===== config.mk =====
export PLATFORM = ihp-sg13g2
export DESIGN_NAME = fir_conv_engine_flat
export DESIGN_NICKNAME = d
export VERILOG_FILES = /design/src/rtl/fir_conv_engine_if.sv /design/src/rtl/fir_conv_engine.sv /design/src/flat_wrapper.sv
export SDC_FILE = /design/constraint.sdc
export NUM_CORES = 1
export LEC_CHECK = 0
export ABC_AREA = 1
export BUFFER_PORTS_ARGS = -buffer_cell sg13g2_buf_2
export CAP_MARGIN = 5
export CORE_MARGIN = 20
export CORE_UTILIZATION = 40
export CTS_CLUSTER_DIAMETER = 200
export CTS_CLUSTER_SIZE = 4
export DETAILED_ROUTE_END_ITERATION = 8
export GPL_TIMING_DRIVEN = 0
export PLACE_DENSITY = 0.55
export SYNTH_ARGS = -nofsm -noshare
export SYNTH_HDL_FRONTEND = slang
export SYNTH_SLANG_ARGS = --single-unit

===== constraint.sdc =====
create_clock -name clk -period 5.2 [get_ports clk]
set_input_delay 0.26 -clock clk [delete_from_list [all_inputs] [get_ports clk]]
set_output_delay 0.26 -clock clk [all_outputs]
set_load 0.01 [all_outputs]

===== src/rtl/fir_conv_engine_if.sv =====
// fir_conv_engine_if: sample-in / result-out valid-ready stream pair of the FIR engine
interface fir_conv_engine_if #(
  parameter int DATA_W = 8,
  parameter int OUT_W = 16
);
  logic s_valid;
  logic s_ready;
  logic signed [DATA_W-1:0] s_data;
  logic m_valid;
  logic m_ready;
  logic signed [OUT_W-1:0] m_data;
  logic sat_flag;
  modport master (output s_valid, s_data, m_ready, input s_ready, m_valid, m_data, sat_flag);
  modport slave (input s_valid, s_data, m_ready, output s_ready, m_valid, m_data, sat_flag);
endinterface


===== src/rtl/fir_conv_engine.sv =====
// fir_conv_engine: streaming FIR convolver, one time-shared MAC, one tap per cycle
module fir_conv_engine #(
  parameter int DATA_W = 8,
  parameter int COEF_W = 8,
  parameter int N_TAPS = 16,
  parameter int ACC_W = 32,
  parameter int OUT_W = 16,
  parameter int SHIFT = 0,
  parameter int SAT_EN = 1,
  localparam int AW = $clog2(N_TAPS)
) (
  input  logic clk,
  input  logic reset,
  input  logic coef_we_i,
  input  logic [AW-1:0] coef_addr_i,
  input  logic signed [COEF_W-1:0] coef_data_i,
  input  logic clear_i,
  output logic busy_o,
  fir_conv_engine_if.slave strm
);
  localparam int PW = DATA_W + COEF_W;
  localparam logic [AW-1:0] KL = AW'(N_TAPS - 1);
  localparam logic [AW:0] NT = (AW+1)'(N_TAPS);
  localparam logic signed [ACC_W:0] OMAX = {{(ACC_W-OUT_W+2){1'b0}}, {(OUT_W-1){1'b1}}};
  localparam logic signed [ACC_W:0] OMIN = {{(ACC_W-OUT_W+2){1'b1}}, {(OUT_W-1){1'b0}}};
  localparam logic signed [ACC_W:0] RND = ((ACC_W+1)'(1) << SHIFT) >> 1;

  typedef enum logic [1:0] {IDLE, MAC, OUT} state_t;

  state_t state_q, state_d;
  logic signed [DATA_W-1:0] dl_q [N_TAPS];
  logic signed [COEF_W-1:0] h_q [N_TAPS];
  logic [AW-1:0] wp_q, rp_q, k_q;
  logic signed [ACC_W-1:0] acc_q, acc_d;
  logic signed [OUT_W-1:0] m_data_q, m_data_d;
  logic sat_q, sat_d, last;
  logic signed [PW-1:0] prod;
  logic signed [ACC_W:0] sum, r;

  assign strm.s_ready = (state_q == IDLE) & ~coef_we_i & ~clear_i & ~reset;
  assign strm.m_valid = state_q == OUT;
  assign strm.m_data = m_data_q;
  assign strm.sat_flag = sat_q;
  assign busy_o = state_q != IDLE;

  // MAC datapath, output rounding/saturation of the final sum, and next state
  always_comb begin
    prod = h_q[k_q] * dl_q[rp_q];
    acc_d = acc_q + {{(ACC_W-PW){prod[PW-1]}}, prod};
    sum = {acc_d[ACC_W-1], acc_d} + RND;
    r = sum >>> SHIFT;
    sat_d = (SAT_EN != 0) && (r > OMAX || r < OMIN);
    m_data_d = sat_d ? (r[ACC_W] ? OMIN[OUT_W-1:0] : OMAX[OUT_W-1:0]) : r[OUT_W-1:0];
    last = k_q == KL;
    state_d = state_q == IDLE ? ((strm.s_valid & strm.s_ready) ? MAC : IDLE) :
              state_q == MAC ? (last ? OUT : MAC) :
              (strm.m_ready ? IDLE : OUT);
  end

  // state, delay line, coefficients and accumulator; rp_q walks backwards from the newest sample
  always_ff @(posedge clk) begin
    if (reset) begin
      state_q <= IDLE;
      wp_q <= '0;
      rp_q <= '0;
      k_q <= '0;
      acc_q <= '0;
      m_data_q <= '0;
      sat_q <= 1'b0;
      for (int i = 0; i < N_TAPS; i++) begin
        dl_q[i] <= '0;
        h_q[i] <= '0;
      end
    end else begin
      state_q <= state_d;
      if (state_q == IDLE) begin
        if (clear_i) begin
          for (int i = 0; i < N_TAPS; i++) dl_q[i] <= '0;
          wp_q <= '0;
        end else if (coef_we_i) begin
          if ({1'b0, coef_addr_i} < NT) h_q[coef_addr_i] <= coef_data_i;
        end else if (strm.s_valid) begin
          dl_q[wp_q] <= strm.s_data;
          rp_q <= wp_q;
          wp_q <= wp_q == KL ? '0 : wp_q + 1'b1;
          acc_q <= '0;
          k_q <= '0;
        end
      end
      if (state_q == MAC) begin
        acc_q <= acc_d;
        k_q <= last ? '0 : k_q + 1'b1;
        rp_q <= rp_q == '0 ? KL : rp_q - 1'b1;
        if (last) begin
          m_data_q <= m_data_d;
          sat_q <= sat_d;
        end
      end
    end
  end
endmodule


===== src/flat_wrapper.sv =====
// flat-port wrapper written by rule: the top's interface ports become plain ports
module fir_conv_engine_flat 
#(
  parameter int DATA_W = 8,
  parameter int COEF_W = 8,
  parameter int N_TAPS = 16,
  parameter int ACC_W = 32,
  parameter int OUT_W = 16,
  parameter int SHIFT = 0,
  parameter int SAT_EN = 1,
  localparam int AW = $clog2(N_TAPS)
)
  (clk, reset, coef_we_i, coef_addr_i, coef_data_i, clear_i, busy_o, strm_s_valid, strm_s_data, strm_m_ready, strm_s_ready, strm_m_valid, strm_m_data, strm_sat_flag);
  fir_conv_engine_if #(.DATA_W(DATA_W), .OUT_W(OUT_W)) strm_i ();
  input  logic clk;
  input  logic reset;
  input  logic coef_we_i;
  input  logic [AW-1:0] coef_addr_i;
  input  logic signed [COEF_W-1:0] coef_data_i;
  input  logic clear_i;
  output logic busy_o;
  input wire logic [$bits(strm_i.s_valid)-1:0] strm_s_valid;
  input wire logic [$bits(strm_i.s_data)-1:0] strm_s_data;
  input wire logic [$bits(strm_i.m_ready)-1:0] strm_m_ready;
  output wire logic [$bits(strm_i.s_ready)-1:0] strm_s_ready;
  output wire logic [$bits(strm_i.m_valid)-1:0] strm_m_valid;
  output wire logic [$bits(strm_i.m_data)-1:0] strm_m_data;
  output wire logic [$bits(strm_i.sat_flag)-1:0] strm_sat_flag;
  assign strm_i.s_valid = strm_s_valid;
  assign strm_i.s_data = strm_s_data;
  assign strm_i.m_ready = strm_m_ready;
  assign strm_s_ready = strm_i.s_ready;
  assign strm_m_valid = strm_i.m_valid;
  assign strm_m_data = strm_i.m_data;
  assign strm_sat_flag = strm_i.sat_flag;
  fir_conv_engine #(.DATA_W(DATA_W), .COEF_W(COEF_W), .N_TAPS(N_TAPS), .ACC_W(ACC_W), .OUT_W(OUT_W), .SHIFT(SHIFT), .SAT_EN(SAT_EN)) u_core (.clk(clk), .reset(reset), .coef_we_i(coef_we_i), .coef_addr_i(coef_addr_i), .coef_data_i(coef_data_i), .clear_i(clear_i), .busy_o(busy_o), .strm(strm_i));
endmodule

==> impl_metrics.json, run 1 <==
{
  "drt_iter0_markers": 965,
  "slew_headroom": 0.8381,
  "worst_slew_pin_slew_ns": 0.4059,
  "finalClockSkew_ns": 0.01365,
  "diodes": 0,
  "max_freq_mhz": 178.4,
  "fin_cells": 3638,
  "clk_pin_slew_ns": 0.02,
  "slew_viol_final": 0,
  "hp-start": "strm_m_ready",
  "timing.final.ws_setup_ns": -0.4060,
  "routed_wl_mm": 95.35,
  "drc": 0,
  "grt_pass1_wl_mm": 144.1,
  "setup_viol": 20,
  "synth.top_cell.area_share": 0.4154,
  "synth_warnings": 1,
  "cp-end-kind": "register",
  "die-width_um": 350.5,
  "dieHeight_um": 350.5,
  "hold_depth": 4,
  "rsz0062_at_grt": "yes",
  "overflow": 0,
  "pwr-share-clk": 0.523,
  "cts_buffers": 99,
  "drtPass1Iterations": 5,
  "cpMaxStageDelayCell": "nand3_1",
  "status": "finished with violations",
  "syn_inst": 2775,
  "violations": "fanout limit, setup timing",
  "reg2reg_setup_slack_ns": -0.41,
  "synth_area_leader_cell": "dfrbpq_1",
  "io_buffers": 43,
  "path_max_fanout": 8,
  "power_density_nw_per_um2": 161.9,
  "pre_cts_slack_ns": -2.069,
  "swShare": 0.1744,
  "drv_cap": 0,
  "p_switching_mw": 1.426,
  "p_seq_frac": 0.420,
  "n_tap_cell": 0,
  "track_usage": 0.1020,
  "crit_path_start_kind": "register",
  "ys_top_cells_by_area": "dfrbpq_1 (42%), nand2_1 (11%), o21ai_1 (8.8%), nand3_1 (4.9%), a21oi_1 (3.9%)",
  "cts_sinks": 327,
  "synth-main-ff-cell": "dfrbpq_1",
  "cts_tree": "done",
  "dpl.cell_count": 3239,
  "hold_viol": 0,
  "grt_start_max_net_pins": 17,
  "layout_commonest_cell": "nand2_1",
  "syn_avg_cell_area_sq_um": 13.90,
  "wl_per_cell_um": 26.21,
  "dieArea_sq_um": 122800,
  "worstReg2RegEnd": "u_core.strm.m_data[8]$_SDFFE_PP0P_",
  "postRouteAntennaNets": 0,
  "areaGrowthSynthToFinish_pct": 30.98,
  "final_cell_mix": "nand2_1 (583), buf_1 (410), o21ai_1 (372), tiehi (327), dfrbpq_1 (324)",
  "critPathKind": "reg -> reg",
  "coreArea_sq_um": 94940,
  "synth_seq_cells": 327,
  "hpwl_mm": 70.99,
  "required_ns": 5.41,
  "cp.arrival_ns": 5.82,
  "p_leak_nw": 3129,
  "layout.nets": 3651,
  "cts_root_buf": "buf_16",
  "yosysSeqAreaShare": 0.4154,
  "htreeDepth": 4,
  "start_util": 0.4062,
  "vias": 20420,
  "comb_power_share": 0.057,
  "total_power_mw": 8.177,
  "clock_path_buffers": 3,
  "insertion_delay_ns": 0.34,
  "worst-r2r-cell-count": 61,
  "grt_pass1_vias": 20440,
  "slowest_delay_ns": 0.23,
  "syn_area_sq_um": 38560,
  "max-vdd-ir-drop_v": 0.004882,
  "min_path_type": "in -> reg",
  "post-route-min-period_ns": 5.606,
  "period_share": 1.078,
  "hold_end": "u_core.state_q[1]$_SDFF_PP0_",
  "drive_gt1_frac": 0.1537,
  "ys_types": 33,
  "gp_congestion": 0.4690,
  "rows": 81,
  "antenna_found_initial": 0,
  "fanout_violations": 1,
  "avgViaCountPerCell": 5.613,
  "internal-power_mw": 6.747,
  "boundaryPins": 46
}
[routing by layer]
layer / wire [um] / vias to the layer above / track usage
Metal5: 30 / - / 0
Metal2: 50130 / 9310 / 0.2518
Metal3: 41000 / 537 / 0.1604
Metal4: 4191 / 2 / 0.005378
Metal1: - / 10570 / -
[critical path: cells and delay by family (launching register included)]
family / cells / cell delay, ns
DFF: 1 / 0.20
and+or+nand+nor: 23 / 1.89
xor gates and xnor gates: 5 / 0.73
AOI/OAI and AO/OA: 9 / 0.77
buffers and inverters: 24 / 1.89
[final cells by class]
cell class / count / area (sq um)
plain buffers: 183 / 3005
clock buffers: 113 / 5126
clock inverters: 1 / 5.443
fillers: 5461 / 44430
inverters: 251 / 1470
multi-input cells: 2012 / 18410
flip-flops and latches: 327 / 16020
tie cells: 327 / 2373
repair buffers: 424 / 4091
[registers in the layout, summed over array words and instances (netlist names), named ones only]
name and flops:
u_core.h_q 128, u_core.strm.sat_flag 1, u_core.strm.m_data 16, u_core.wp_q 4, u_core.acc_q 32, u_core.state_q 2, u_core.rp_q 4, u_core.dl_q 128
u_core.k_q 4
[power by group through the flow]
stage,combinational [mW],sequential [mW],clock (mW)
after floorplan,0.275,3.46,0
after global placement,0.367,3.46,0
after detailed placement,0.390,3.46,0
after CTS,0.447,3.44,4.30
after global routing,0.511,3.44,4.42
final,0.465,3.44,4.27
[stage by stage]
| step | area (sq um) | util | TNS, ns | hold WS [ns] |
|---|---|---|---|---|
| after global placement | 41320 | 0.4352 | -1.262 | 0.2757 |
| after detailed placement | 42010 | 0.4425 | -48.74 | 0.2787 |
| after floorplan | 40930 | - | 0 | 0.2655 |
| after global routing | 50510 | 0.5320 | -16.12 | 0.08499 |
| after CTS | 50330 | 0.5301 | -2.573 | 0.09847 |
| final | 50510 | 0.5320 | -6.626 | 0.1286 |
[worst max path at each step]
stage                   from  cells past startpoint  slack (ns)                                   to
finish              register                     61       -0.41   u_core.strm.m_data[8]$_SDFFE_PP0P_
global route        register                     62       -0.79   u_core.strm.m_data[8]$_SDFFE_PP0P_
CTS                 register                     68       -0.19         u_core.acc_q[9]$_SDFFE_PP0P_
detailed placement  register                     57       -2.07   u_core.strm.m_data[8]$_SDFFE_PP0P_
global placement    register                     50       -0.12   u_core.strm.m_data[5]$_SDFFE_PP0P_
floorplan           register                     46        0.91  u_core.strm.m_data[10]$_SDFFE_PP0P_
[cells in the mapped netlist (3+ instances only)]
library cell and n:
nand2b_1 73, a21o_1 9, nor2_2 21, inv_8 4, nor2b_2 3, buf_2 11
xor2_1 38, a22oi_1 7, buf_8 36, and2_1 11, nand3_1 207, nand2_2 116
buf_1 101, o21ai_1 372, nor3_1 20, inv_1 233, nor2b_1 57, nand2_1 608
buf_4 12, inv_2 10, buf_16 24, nand3b_1 26, dfrbpq_1 327, a21oi_1 166
xnor2_1 97, inv_4 4, a21oi_2 19, nor2_1 154
[logic make-up (layout without fill, tap and decap cells)]
kind of cell | Yosys count | after routing | share of synthesized area
other | 1 | 327 | 0.0001882
AOI/OAI and AO/OA | 575 | 575 | 0.1394
and+or+nand+nor | 1302 | 1302 | 0.2800
xor gates and xnor gates | 135 | 135 | 0.05082
DFF | 327 | 327 | 0.4154
buffers and inverters | 435 | 972 | 0.1141
[what timing repair did]
item | CTS | global route
setup endpoints to repair | 36 | 31
pin swaps | 97 | 83
hold buffers | 0 | 0
setup buffers | 302 | 39
gates resized for setup | 176 | 42
Note: power is estimated with default switching activity, not from simulation.
==> inputs of run 2 (changes only) <==
Settings changed: ABC_AREA 1 to default, CORE_UTILIZATION 40 to 44, PLACE_DENSITY 0.55 to 0.59.
==> run 2 against run 1 <==
Against the previous run:
- the flow still finishes with violations (fanout limit, setup timing)
- combinational power is 30% lower
- critical path depth shrank 17
- synthesized cell count decreased by 1.1%
- total power decreased by 2.0%
- setup slack worse by 0.088 ns
- clock-buffer cell count unchanged
- largest cell class unchanged
- highest routed layer unchanged
==> impl_metrics.json, run 2 <==
{
  "status": "finished with violations",
  "violations": "fanout limit, setup timing",
  "insertion_delay_ns": 0.33,
  "synth_seq_cells": 327,
  "rows": 80,
  "multi_input_area_sq_um": 21710,
  "htreeDepth": 4,
  "yosysSeqAreaShare": 0.3900,
  "cp.arrival_ns": 5.89,
  "areaGrowthSynthToFinish_pct": 28.18,
  "nFillCells": 5057,
  "top_regs": "u_core.dl_q (128), u_core.h_q (128), u_core.acc_q (32)",
  "hold_viol": 0,
  "antenna_found_initial": 0,
  "synth_commonest_cells": "nand2_1 (521), dfrbpq_1 (327), o21ai_1 (323)",
  "synth-main-ff-cell": "dfrbpq_1",
  "dieHeight_um": 345.5,
  "power_density_nw_per_um2": 152.1,
  "wl_per_cell_um": 30.24,
  "timing.final.ws_setup_ns": -0.4938,
  "fin_setup_tns_ns": -7.497,
  "synth.top_cell.area_share": 0.3900,
  "final_cell_mix": "buf_1 (543), nand2_1 (510), tiehi (327), dfrbpq_1 (325), o21ai_1 (323)",
  "postRouteAntennaNets": 0,
  "overflow": 0,
  "worst-r2r-cell-count": 44,
  "grt_pass1_vias": 21830,
  "dpl.cell_count": 3251,
  "layout.nets": 3592,
  "drc": 0,
  "vias": 22230,
  "slew_viol_final": 0,
  "track_usage": 0.1171,
  "required_ns": 5.40,
  "hold_depth": 3,
  "placed_area_sq_um": 44800,
  "hp-start": "strm_s_data[4]",
  "drtPass1Iterations": 5,
  "path_max_fanout": 8,
  "worstReg2RegEnd": "u_core.strm.m_data[2]$_SDFFE_PP0P_",
  "total_power_mw": 8.011,
  "finalClockSkew_ns": 0.01219,
  "syn_area_sq_um": 41080,
  "diodes": 0,
  "routed_wl_mm": 108.2,
  "slowest_delay_ns": 0.24,
  "n_tap_cell": 0,
  "hold_end": "u_core.dl_q[15][4]$_SDFFCE_PN0P_",
  "cts_buffers": 99,
  "drv_cap": 0,
  "gp_congestion": 0.4752,
  "rsz0062_at_grt": "yes",
  "drive_gt1_frac": 0.1179,
  "slew_headroom": 0.8430,
  "ys_top_cells_by_area": "dfrbpq_1 (39%), nand2_1 (9.2%), o21ai_1 (7.1%), mux4_1 (6.6%), buf_1 (4.8%)",
  "io_buffers": 24,
  "start_util": 0.4450,
  "fin_cells": 3579,
  "final_cell_area_sq_um": 52650,
  "fin_hold_ws_ns": 0.1326,
  "coreArea_sq_um": 92320,
  "cpMaxStageDelayCell": "mux4_1",
  "max_freq_mhz": 175.6,
  "pre_cts_slack_ns": -2.584,
  "clk_pin_slew_ns": 0.02,
  "max-vdd-ir-drop_v": 0.006303,
  "fanout_violations": 1,
  "synth.most_common_cell": "nand2_1",
  "synth_warnings": 1,
  "p_leak_nw": 2819,
  "hpwl_mm": 83.05,
  "reg2reg_setup_slack_ns": -0.49,
  "clock_path_buffers": 3,
  "cts_sinks": 327,
  "avgViaCountPerCell": 6.212,
  "period_share": 1.095,
  "post-route-min-period_ns": 5.694,
  "grt_pass1_wl_mm": 160.2,
  "post-route-util": 0.5704,
  "grt_start_max_net_pins": 17,
  "cts_tree": "done",
  "cp-end-kind": "register",
  "setup_viol": 17,
  "worst_slew_pin_slew_ns": 0.3937,
  "seqCellArea_sq_um": 16020,
  "syn_inst": 2744,
  "syn_avg_cell_area_sq_um": 14.97,
  "drt_iter0_markers": 1404,
  "layout_commonest_cell": "buf_1",
  "synth_area_leader_cell": "dfrbpq_1",
  "min_path_type": "in -> reg",
  "die-width_um": 345.5,
  "crit_path_start_kind": "register",
  "boundaryPins": 46,
  "ys_types": 40,
  "critPathKind": "reg -> reg",
  "cts_root_buf": "buf_16",
  "dieArea_sq_um": 119400
}
==> run 2: cell count changes after synthesis, moves of 87 or more <==
| cell | delta |
|---|---|
| inv_1 | -186 |
| a22oi_1 | +92 |
| nand3_1 | -106 |
| nand2_2 | -115 |
| nand2_1 | -87 |
| buf_1 | +168 |
==> run 2: what timing repair did <==
item	CTS	global route
pin swaps	112	81
setup buffers	211	62
gates resized for setup	158	57
gates cloned	0	0
endpoints found under the setup margin	41	36
hold buffers	0	0
==> run 2: per-layer routing <==
layer / track usage / wire length, um / part of all wire
Metal2: 0.2805 / 53660 / 0.50
Metal3: 0.1912 / 48640 / 0.45
Metal4: 0.005436 / 5881 / 0.054
Metal5: 0 / 44 / 0.00041
==> run 2: logic make-up (layout without fill, tap and decap cells) <==
family | Yosys count | count (layout) | synth area share
xor+xnor | 146 | 146 | 0.05159
compound gates | 617 | 617 | 0.1472
buf+inv | 409 | 918 | 0.08927
flops | 327 | 327 | 0.3900
simple gates | 1117 | 1117 | 0.2312
other cells | 1 | 327 | 0.0001767
mux | 127 | 127 | 0.09060
==> run 2: worst max-delay path by stage <==
stage | cells after the start | slack, ns | to
global route | 42 | -0.82 | u_core.strm.m_data[10]$_SDFFE_PP0P_
detailed placement | 40 | -2.58 | u_core.strm.m_data[10]$_SDFFE_PP0P_
finish | 44 | -0.49 | u_core.strm.m_data[2]$_SDFFE_PP0P_
global placement | 36 | -0.79 | u_core.strm.m_data[7]$_SDFFE_PP0P_
CTS | 41 | -0.38 | u_core.strm.m_data[10]$_SDFFE_PP0P_
floorplan | 36 | 0.49 | u_core.strm.m_data[1]$_SDFFE_PP0P_
==> run 2: area by class of cell <==
class	count	area share
clock inverter	1	0.0001034
inverter	48	0.005100
clock buffer	113	0.09735
tie	327	0.04507
timing repair buffer	411	0.07219
buffer	345	0.06365
sequential	327	0.3043
multi-input combinational	2007	0.4122
==> run 2: report_power, final <==
group | internal [mW] | switching [mW]
registers | 3.43 | 0.00474
clock network | 3.14 | 1.11
logic | 0.126 | 0.198
==> run 2: worst max-delay path, delay by kind of cell, from the launching register on <==
kind / cells / cell delay (ns)
muxes: 2 / 0.41
AOI/OAI and AO/OA: 11 / 1.40
DFF: 1 / 0.18
buffers and inverters: 19 / 2.13
and+or+nand+nor: 11 / 1.31
xor gates and xnor gates: 1 / 0.13
==> inputs of run 3 (changes only) <==
Settings changed: ABC_AREA from default to 1, PLACE_DENSITY 0.59 to 0.6.
Clock period 5.2 ns to 5.3 ns, I/O delays scaled along.
==> run 3 against run 2 <==
Against the previous run:
- the run still ends with fanout limit, setup timing unresolved
- clock power down 2%
- register-to-register slack better by 0.39 ns
- core utilization up 0.65 points
- sequential share of layout area up 1.9 points
- sequential cell count unchanged
- combinational power up 40%
- cell area down 5.7%
- die area down 5.4%
- setup slack better by 0.39 ns
- first-iteration DRC count down 24%
- worst hold slack better by 0.049 ns
- critical endpoint is now u_core.strm.m_data[7]$_SDFFE_PP0P_
- highest routed layer unchanged
==> impl_metrics.json, run 3 (synthesis gave the netlist of run 1 again) <==
{
  "status": "finished with violations",
  "violations": "fanout limit, setup timing",
  "cts_buffers": 99,
  "slew_headroom": 0.8523,
  "metal2_length_mm": 47.07,
  "start_util": 0.4481,
  "required_ns": 5.50,
  "layout_commonest_cell": "nand2_1",
  "grt_start_max_net_pins": 17,
  "antenna_found_initial": 0,
  "timing.final.ws_setup_ns": -0.1049,
  "use_metal3": 0.1855,
  "wl_per_cell_um": 26.96,
  "dieHeight_um": 336.0,
  "finalClockSkew_ns": 0.02387,
  "htreeDepth": 4,
  "placed_area_sq_um": 42010,
  "metal4_usage": 0.002751,
  "reg2reg_setup_slack_ns": -0.10,
  "avgViaCountPerCell": 5.719,
  "track_usage": 0.1095,
  "coreArea_sq_um": 86060,
  "rows": 77,
  "vias": 20060,
  "cpMaxStageDelayCell": "nand3_1",
  "final_cell_mix": "nand2_1 (578), o21ai_1 (372), tiehi (327), dfrbpq_1 (323), buf_1 (284)",
  "overflow": 0,
  "crit_path_start_kind": "register",
  "fin_cells": 3508,
  "ctsHoldBuffers": 0,
  "worst-r2r-cell-count": 50,
  "hpwl_mm": 71.05,
  "final_cell_area_sq_um": 49640,
  "fanout_violations": 1,
  "cts_root_buf": "buf_16",
  "clock_path_buffers": 3,
  "hp-start": "strm_m_ready",
  "diodes": 0,
  "insertion_delay_ns": 0.35,
  "die-width_um": 336.0,
  "drive_gt1_frac": 0.1596,
  "worstReg2RegEnd": "u_core.strm.m_data[7]$_SDFFE_PP0P_",
  "power_density_nw_per_um2": 161.4,
  "drv_cap": 0,
  "dpl.cell_count": 3239,
  "boundaryPins": 46,
  "routed_wl_mm": 94.59,
  "worst_slew_pin_slew_ns": 0.3703,
  "top_regs": "u_core.dl_q (128), u_core.h_q (128), u_core.acc_q (32)",
  "metal2_usage": 0.2567,
  "nFillCells": 4722,
  "io_buffers": 43,
  "drt_iter0_markers": 1068,
  "cpMostUsedCell": "nand2_2",
  "n_tap_cell": 0,
  "dr_wl_metal3_mm": 43.45,
  "slowest_delay_ns": 0.21,
  "crit_end": "u_core.strm.m_data[7]$_SDFFE_PP0P_",
  "fin_setup_tns_ns": -1.082,
  "cp-end-kind": "register",
  "grt.busiest_layer": "Metal2",
  "slew_viol_final": 0,
  "areaGrowthSynthToFinish_pct": 28.73,
  "grt_pass1_vias": 20030,
  "cts_tree": "done",
  "path_max_fanout": 8,
  "postRouteAntennaNets": 0,
  "gp_congestion": 0.4677,
  "wl_metal4_mm": 4.009,
  "clk_pin_slew_ns": 0.02,
  "drc": 0,
  "grt_pass1_wl_mm": 141.7,
  "rsz0062_at_grt": "yes",
  "hold_viol": 0,
  "drtPass1Iterations": 5,
  "max-vdd-ir-drop_v": 0.006352,
  "post-route-min-period_ns": 5.405,
  "period_share": 1.020,
  "cts_sinks": 327,
  "setup_viol": 14,
  "layout.nets": 3521,
  "cp.arrival_ns": 5.61,
  "dieArea_sq_um": 112900,
  "pre_cts_slack_ns": -1.915,
  "max_freq_mhz": 185.0,
  "p_leak_nw": 2634,
  "min_path_type": "in -> reg",
  "critPathKind": "reg -> reg"
}
run 3: changes by cell type in the layout (fill, tap and decap cells not counted), moves of 31 or more:
| cell | before | now |
|---|---|---|
| a21oi_1 | 108 | 152 |
| a22oi_1 | 99 | 7 |
| and2_1 | 60 | 10 |
| buf_1 | 543 | 284 |
| buf_16 | 125 | 156 |
| buf_2 | 116 | 74 |
| inv_1 | 45 | 229 |
| mux2_1 | 56 | 0 |
| mux4_1 | 71 | 0 |
| nand2_1 | 510 | 578 |
| nand2_2 | 12 | 146 |
| nand2b_1 | 27 | 73 |
| nand3_1 | 101 | 207 |
| o21ai_1 | 323 | 372 |
run 3: how the worst min path moves through the flow:
stage,slack [ns],depth (start not counted),endpoint
after floorplan,0.27,2,u_core.dl_q[8][7]$_SDFFCE_PN0P_
after global placement,0.27,2,u_core.dl_q[1][4]$_SDFFCE_PN0P_
after detailed placement,0.28,2,u_core.dl_q[8][3]$_SDFFCE_PN0P_
after CTS,0.14,4,u_core.state_q[1]$_SDFF_PP0_
after global routing,0.15,4,u_core.state_q[1]$_SDFF_PP0_
final,0.18,4,u_core.state_q[1]$_SDFF_PP0_
run 3: metal layers:
layer | share of wire | up-vias
Metal5 | 0.00062 | -
Metal4 | 0.042 | 7
Metal3 | 0.46 | 565
Metal2 | 0.50 | 9196
Metal1 | - | 10300
run 3: final cells by class:
type	instances	area, sq um	area share
inverter	251	1477	0.02975
tie	327	2373	0.04781
sequential	327	16030	0.3228
buffer	181	2948	0.05939
clock inverter	1	5.443	0.0001096
clock buffer	113	5126	0.1033
timing repair buffer	296	3282	0.06612
multi-input combinational	2012	18400	0.3707
run 3: power breakdown:
group          switching [mW]  total (mW)  internal (mW)
combinational           0.282       0.455          0.172
clock                    1.10        4.18           3.08
sequential            0.00596        3.37           3.37
run 3: per-stage QoR:
step / power (mW) / utilization / hold slack, ns
after floorplan: 3.665 / - / 0.2655
after CTS: 7.998 / 0.5675 / 0.1439
after global routing: 8.195 / 0.5768 / 0.1453
after global placement: 3.757 / 0.4801 / 0.2747
final: 8.012 / 0.5768 / 0.1814
after detailed placement: 3.781 / 0.4881 / 0.2788
run 3: worst max-delay path, delay by kind of cell, from the launching register on:
family                    cells  cell delay, ns
and+or+nand+nor              29            2.47
AOI/OAI and AO/OA             3            0.39
DFF                           1            0.19
xor gates and xnor gates      9            1.33
buffers and inverters         9            0.92
run 3: repair_timing:
action,CTS,global route
hold endpoints to repair,0,0
setup buffers,119,57
cloned,0,0
endpoints found under the setup margin,34,24
pin swaps,75,100
resized for setup,153,73
